`src/rtl/cdb_sched.sv`:
```
// Issue scheduler for a shared common data bus: reserves the CDB slot each grant will occupy.
// Optional round-robin arbitration is enabled by defining CDB_SCHED_RR_ARB_EN.
module cdb_sched #(
    parameter int N_CH   = 4,
    parameter int DATA_W = 32,
    parameter int TAG_W  = 6,
    parameter int DEPTH  = 8,
    parameter logic [4*N_CH-1:0] LAT_VEC = {4'd7, 4'd4, 4'd1, 4'd1}
) (
    input  logic                     clk,
    input  logic                     reset,
    input  logic [N_CH-1:0]          req,
    input  logic [N_CH-1:0]          busy,
    input  logic [N_CH*DATA_W-1:0]   unit_data,
    input  logic [N_CH*TAG_W-1:0]    unit_tag,
    output logic [N_CH-1:0]          grant,
    output logic                     grant_valid,
    output logic                     cdb_valid,
    output logic [N_CH-1:0]          cdb_sel,
    output logic [DATA_W-1:0]        cdb_data,
    output logic [TAG_W-1:0]         cdb_tag,
    output logic [15:0]              stall_cnt
);

    localparam int PTR_W = (N_CH > 1) ? $clog2(N_CH) : 1;

    logic [DEPTH-1:0] res_q, res_d;
    logic [PTR_W-1:0] own_q [DEPTH];
    logic [PTR_W-1:0] own_d [DEPTH];
    logic [15:0]      stall_q, stall_d;
    logic [N_CH-1:0]  elig;
    logic [N_CH-1:0]  grant_raw;
    logic [DEPTH-1:0] slot_mask [N_CH];
    logic             multi_elig;

    // A grant lands in post-shift slot L-1, so the pre-shift slot L must be free.
    for (genvar c = 0; c < N_CH; c++) begin : g_ch
        localparam int L = int'(LAT_VEC[4*c +: 4]);
        if (L < DEPTH) begin : g_chk
            assign elig[c] = req[c] & ~busy[c] & ~res_q[L];
        end else begin : g_top
            assign elig[c] = req[c] & ~busy[c];
        end
        assign slot_mask[c] = DEPTH'(1) << (L - 1);
    end

    assign multi_elig = (elig & (elig - 1'b1)) != '0;

`ifdef CDB_SCHED_RR_ARB_EN
    logic [PTR_W-1:0] rr_q, rr_d;
    logic [PTR_W-1:0] gidx;
    logic             found;

    // First pass takes channels at/after the pointer, second pass wraps around.
    always_comb begin
        grant_raw = '0;
        gidx      = '0;
        found     = 1'b0;
        for (int c = 0; c < N_CH; c++) begin
            if (!found && elig[c] && (PTR_W'(c) >= rr_q)) begin
                grant_raw[c] = 1'b1;
                gidx         = PTR_W'(c);
                found        = 1'b1;
            end
        end
        for (int c = 0; c < N_CH; c++) begin
            if (!found && elig[c]) begin
                grant_raw[c] = 1'b1;
                gidx         = PTR_W'(c);
                found        = 1'b1;
            end
        end
        rr_d = rr_q;
        if (found) begin
            rr_d = (gidx == PTR_W'(N_CH - 1)) ? '0 : gidx + 1'b1;
        end
    end

    always_ff @(posedge clk or posedge reset) begin
        if (reset) begin
            rr_q <= '0;
        end else begin
            rr_q <= rr_d;
        end
    end
`else
    logic found;

    always_comb begin
        grant_raw = '0;
        found     = 1'b0;
        for (int c = 0; c < N_CH; c++) begin
            if (!found && elig[c]) begin
                grant_raw[c] = 1'b1;
                found        = 1'b1;
            end
        end
    end
`endif

    assign grant       = reset ? '0 : grant_raw;
    assign grant_valid = |grant;

    always_comb begin
        res_d = {1'b0, res_q[DEPTH-1:1]};
        for (int k = 0; k < DEPTH - 1; k++) begin
            own_d[k] = own_q[k+1];
        end
        own_d[DEPTH-1] = '0;
        for (int c = 0; c < N_CH; c++) begin
            if (grant_raw[c]) begin
                res_d = res_d | slot_mask[c];
                for (int k = 0; k < DEPTH; k++) begin
                    if (slot_mask[c][k]) begin
                        own_d[k] = PTR_W'(c);
                    end
                end
            end
        end
        stall_d = stall_q;
        if ((((|req) && !(|grant_raw)) || multi_elig) && (stall_q != 16'hFFFF)) begin
            stall_d = stall_q + 16'd1;
        end
    end

    always_ff @(posedge clk or posedge reset) begin
        if (reset) begin
            res_q   <= '0;
            stall_q <= '0;
            for (int k = 0; k < DEPTH; k++) begin
                own_q[k] <= '0;
            end
        end else begin
            res_q   <= res_d;
            stall_q <= stall_d;
            for (int k = 0; k < DEPTH; k++) begin
                own_q[k] <= own_d[k];
            end
        end
    end

    assign cdb_valid = res_q[0];
    assign stall_cnt = stall_q;

    always_comb begin
        cdb_sel  = '0;
        cdb_data = '0;
        cdb_tag  = '0;
        for (int c = 0; c < N_CH; c++) begin
            if (res_q[0] && (own_q[0] == PTR_W'(c))) begin
                cdb_sel[c] = 1'b1;
                cdb_data   = unit_data[c*DATA_W +: DATA_W];
                cdb_tag    = unit_tag[c*TAG_W +: TAG_W];
            end
        end
    end

endmodule

```
`config.mk`:
```
export PLATFORM = asap7
export DESIGN_NAME = cdb_sched
export DESIGN_NICKNAME = d
export VERILOG_FILES = /design/src/rtl/cdb_sched.sv
export SDC_FILE = /design/constraint.sdc
export NUM_CORES = 1
export LEC_CHECK = 0
export BUFFER_PORTS_ARGS = -buffer_cell BUFx2_ASAP7_75t_R
export CAP_MARGIN = 30
export CORE_MARGIN = 1
export CORE_UTILIZATION = 44
export CORNER = BC
export CTS_CLUSTER_SIZE = 10
export DETAILED_ROUTE_END_ITERATION = 6
export PLACE_DENSITY_LB_ADDON = 0.08
export SLEW_MARGIN = 5
export SYNTH_ARGS = -nofsm -noshare
export SYNTH_HDL_FRONTEND = slang
export SYNTH_SLANG_ARGS = --single-unit
```
`constraint.sdc`:
```
# times in ps, capacitances in fF
create_clock -name clk -period 715 [get_ports clk]
set_input_delay 35.75 -clock clk [delete_from_list [all_inputs] [get_ports clk]]
set_output_delay 35.75 -clock clk [all_outputs]
set_load 2 [all_outputs]
```
---- Word level (Yosys, flattened, before mapping) ----
Index checks and enable logic that the tools add are counted.
W data, S select, Z words.
storage, ports and cells
  input port bits ......................... 162
  memories ................................ 0
  bits in read-only memories .............. 0
  RAM bits ................................ 0
  bits in registers ....................... 39
  latch bits .............................. 0
  output and inout bits ................... 64
operators by class
  bitwise logic cells ..................... 16
  order comparisons ....................... 0
  divide/modulo/power cells ............... 0
  add/subtract/negate cells ............... 2
  equality and inequality tests ........... 4
  multipliers ............................. 0
  shift-type cells ........................ 0
  reductions and logical operators ........ 19
  muxes and demuxes ....................... 27
operators with widths
  kind                     count
  $mux W32                 4
  $mux W16                 2
  $mux W6                  4
  $add A16 B1 Y16 const B  1
  $ne A16 B16 Y1 const B   1
  $mux W1                  12
  $mux W4                  3
  $reduce_or A4 Y1         3
  $mux W10                 1
  $logic_and A1 B1 Y1      9
  $and A1 B1 Y1            8
  $mux W7                  1
  $not A1 Y1               6
  $and A4 B4 Y4            1
  $eq A2 B2 Y1 const B     2
  $logic_not A1 Y1         4
  $reduce_bool A4 Y1       1
  $sub A4 B1 Y4 const B    1
  $eq A2 B1 Y1 const B     1
  $logic_not A2 Y1         1
  $logic_or A1 B1 Y1       1
  $not A1 Y1 const A       1

---- Depth between registers and ports, before layout ----
  depth after elaboration ................. 18
  mapped depth ............................ 7
  mapped depth without buffers ............ 6

---- Worst setup path before layout ----
Ideal clock, no wire load.
  path kind ............................... flip-flop to flip-flop
  start point ............................. register stall_q[2], in the netlist stall_cnt[2]
  end point ............................... register stall_q[1], in the netlist stall_cnt[1]
  path buffers ............................ 1
  data arrival time ....................... 219.5 ps
  slack ................................... 480.1 ps
  library setup time ...................... 15.4 ps
  stages on the path, launching flop included .. 8
  clock period less this slack ............ 234.9 ps
  required time ........................... 699.6 ps
  cells stage by stage .................... DFFASRHQNx1 > OR5x1 > OR4x1 > OR2x2 > OR4x1 > BUFx6f > AND3x2 > XNOR2x1
on the way
  cells in the longest elaborated chain, start to end .. 2
RTL lines
  element                 RTL line  RTL
  from (decl)             30        logic [15:0] stall_q, stall_d;
  from (signal assigned)  135       stall_q <= stall_d;
  $ne A16 B16 Y1          121       if ((((|req) && !(|grant_raw)) || multi_elig) && (stall_q != 16'hFFFF)) begin
  $logic_and A1 B1 Y1     121
No other way between the ends.
A chain may end at the register's enable or synchronous reset.

---- Worst setup path in the final report ----
  start point ............................. register own_q[14] in the netlist's numbering
  end point ............................... output cdb_tag[0]
on the way
  cells in the longest elaborated chain, start to end .. 6
RTL lines
  element                            RTL line  RTL
  from (decl)                        28        logic [PTR_W-1:0] own_q [DEPTH];
  from (signal, indexed assignment)  137       own_q[k] <= own_d[k];
  $logic_not A2 Y1                   150       if (res_q[0] && (own_q[0] == PTR_W'(c))) begin
  $logic_and A1 B1 Y1                150
  $mux W6 (3 in series)              150
  $mux W6 *                          150
  to (decl)                          21        output logic [TAG_W-1:0] cdb_tag,
Every way passes the cells marked *; elsewhere a longest branch is shown, timed or not.

==> results.md <==
* Status: finished clean
* Post-cts sizing count at 0
* Routed vias/inst at 6.76
* Cell total after placement at 538
* Distinct cells, synth at 27
* Final setup TNS at 0 ps
* Wire length on M4 at 209 um
* H-tree Lvls at 1
* Most frequent cells in the layout: BUFx2, INVx1, AO22x1, AO221x1
* Max Root-Sink Buffers at 2
* Final #Nets at 644
* Initial core utilization at 45.6%
* Cts hold-fix bufs at 0
* WP data arrival at 270 ps
* Routability Congestion at 0.585
* Layout Cell Area excl Fill at 51.4 um^2
* Clk network pwr share at 10.7%
* Clock Pin Slew Worst Setup and Hold Paths at 32 ps
* Sequential share of power at 34.3%
* Actual slew at the worst max-slew pin at 185 ps
* Total CTS buffers at 3
* Worst path max stage delay at 83 ps
* Residual DRC at 0
* Max cap viols at 0
* WL M3 at 478 um
* Required @ worst endpoint at 679 ps
* GRT Util Overall at 12.1%
* Worst Setup Path Type: reg -> out
* Multi-input logic area at 18.9 um^2
* TritonCTS clock tree: built
* Simple-gate share of the synthesized area at 15.4%
* Port Buf Inserts at 225
* Register area at 10.6 um^2
* WP buf/inv at 2
* Crit end category: output port
* Unrepaired setup endpoints after global routing: false
* VDD IR-drop max at 0.00138 V
* CTS Sinks at 28
* Compound-cell area share of the yosys netlist at 36.0%
* Beginning of the critical path: own_q[14]$_DFF_PP0_
* Die ar. at 113 um^2
* First-pass GRT wire length at 1730 um
* Hold Vio Cnt, Final at 0
* Leak pwr at 26.1 nW
* Psw at 0.000108 W
* Cell Count, Final, Fillers Out at 543
* Startpoint Class: flip-flop
* Mapped Avg Cell Area at 0.135 um^2
* Final Total Pwr at 0.000275 W
* YS warnings at 1
* Max Used Layer: M5
* Hold Crit Class: in -> async
* Fin crit period at 306 ps
* FF-to-FF Start: res_q[1]$_DFF_PP0_
* Period utilisation layout at 42.8%
* Largest family of logic cells by synthesized area: compound AO/OA/AOI/OAI gates
* Largest net degree at the start of global routing at 40
* Clock root buffer: BUFx2
* Gr ovfl total at 0
* HPWL Detailed at 996 um
* Final WL at 1180 um
* Clk_skew at 3.64 ps
* Netlist Area Pre-Place at 32.8 um^2
* Post-CTS setup buffer count at 0
* I/O Pins at 226
* Adder-Cell Fraction of Synth Area at 0%
* Row count at 31
* Pint at 0.000168 W
* Slew Limit Fails at 0
* Power Density at 5360 mW/mm^2
* FILL cells at 407
* Gate power share at 55.0%
* Drt wl/cell at 2.18 um
* DR iter-0 viols at 181
* Area Overhead vs Synth at 56.9%
* Slew margin rel. at 42.1%
* Synth top area cells: DFFASRHQNx1, AO221x1, AO22x1, INVx1, XNOR2x1
* Sequential fraction of the synthesis area at 32.4%
* Cells after synthesis at 242
* Vias in the first global route at 3424
* Final setup viols at 0
* Largest area contributor in the netlist: DFFASRHQNx1
* Later-pin clock latency in the skew report at 39 ps
* FF+latch count, synth at 28
* Antenna-violating nets left at 0
* Cells along the critical path: INVx1 -> AND3x1 -> AO22x1 -> AO221x1 -> BUFx2
* Die Y at 10.6 um
* CP max FO at 39
* Slowest cell on crit path: AND3x1
* Share of cells above drive strength 1 at 50.9%
* DRT Pass-1 Iters at 4
* Fmax at 3.27 GHz
* Via count at 3670
* Kind of cell adding the most delay to the critical path: simple AND/OR/NAND/NOR gates
* Die width at 10.6 um
* Yosys top cell area share at 32.4%
* Placed cell areas at 50.8 um^2
* CORE AREA at 71.9 um^2
* Sw frac at 39.1%
* Post-synthesis xor/xnor area fraction at 6.28%
* Leading cell type in the layout, fill and taps excluded: BUFx2
* WL M2 at 343 um
* Diodes inserted at 0
[area by class of cell]
type,count,share of cell area [%]
clock buffer,4,0.766
inverter,41,3.52
multi-input combinational,154,36.8
sequential,28,20.6
tap,62,3.52
tie,28,2.38
timing repair buffer,226,32.4
[sequential cells by signal, summed over array words and instances, names as in the netlist]
name	cells
stall_cnt	16
own_q	8
res_q	4
[layer usage]
| layer | GRT usage, % | vias up |
|---|---|---|
| M1 | - | 1359 |
| M2 | 24.2 | 1801 |
| M3 | 21.0 | 373 |
| M4 | 6.10 | 137 |
| M5 | 9.17 | 0 |
| M6 | 0 | 0 |
| M7 | 0 | - |
[cell families (layout without fill, tap and decap cells)]
logic type,Yosys count,in the layout
and+or+nand+nor,55,55
DFF,28,28
AOI/OAI and AO/OA,87,87
xor gates and xnor gates,12,12
buffers and inverters,59,271
other,1,28
[per-stage QoR]
| step | hold WS (ps) | worst slack, ps | utilization [%] |
|---|---|---|---|
| after floorplan | 30.8 | 480 | - |
| after global placement | 30.9 | 455 | 70.6 |
| after detailed placement | 31.2 | 452 | 70.6 |
| after CTS | 21.6 | 416 | 71.2 |
| after global routing | 6.99 | 403 | 71.5 |
| final | 7.24 | 409 | 71.5 |
[path summary, 6_finish.rpt]
path	endpoint	slack (ps)	cells past startpoint
worst max-delay path	cdb_tag[0]	409	5
worst max register to register	stall_cnt[1]$_DFFE_PP0P_	445	6
max in group asynchronous	stall_cnt[1]$_DFFE_PP0P_	658	3
worst min-delay path	own_q[14]$_DFF_PP0_	7	2
worst min register to register	own_q[10]$_DFF_PP0_	32	1
min in group clk	own_q[14]$_DFF_PP0_	22	3
[cell usage after synthesis (all sizes together)]
master     instances
DFFASRHQN         28
OA211              1
AND3              15
OR4                3
XNOR2             12
AOI21              4
AND2               6
AOI221             1
AO22              38
OAI21              1
NAND2              3
OR2                1
OR5                1
AO221             38
OA21               2
OR3               10
INV               41
BUF               18
AND4               9
TIEHI              1
AO21               2
NOR2               7
[power groups by stage]
stage / Sequential [W] / Clock (W) / Combinational, W
floorplan: 0.0000933 / 0 / 0.0000941
global placement: 0.0000956 / 0 / 0.000150
detailed placement: 0.0000962 / 0 / 0.000152
CTS: 0.0000945 / 0.0000299 / 0.000152
global route: 0.0000960 / 0.0000316 / 0.000159
finish: 0.0000944 / 0.0000295 / 0.000152
Power figures use the tool's default switching activity.
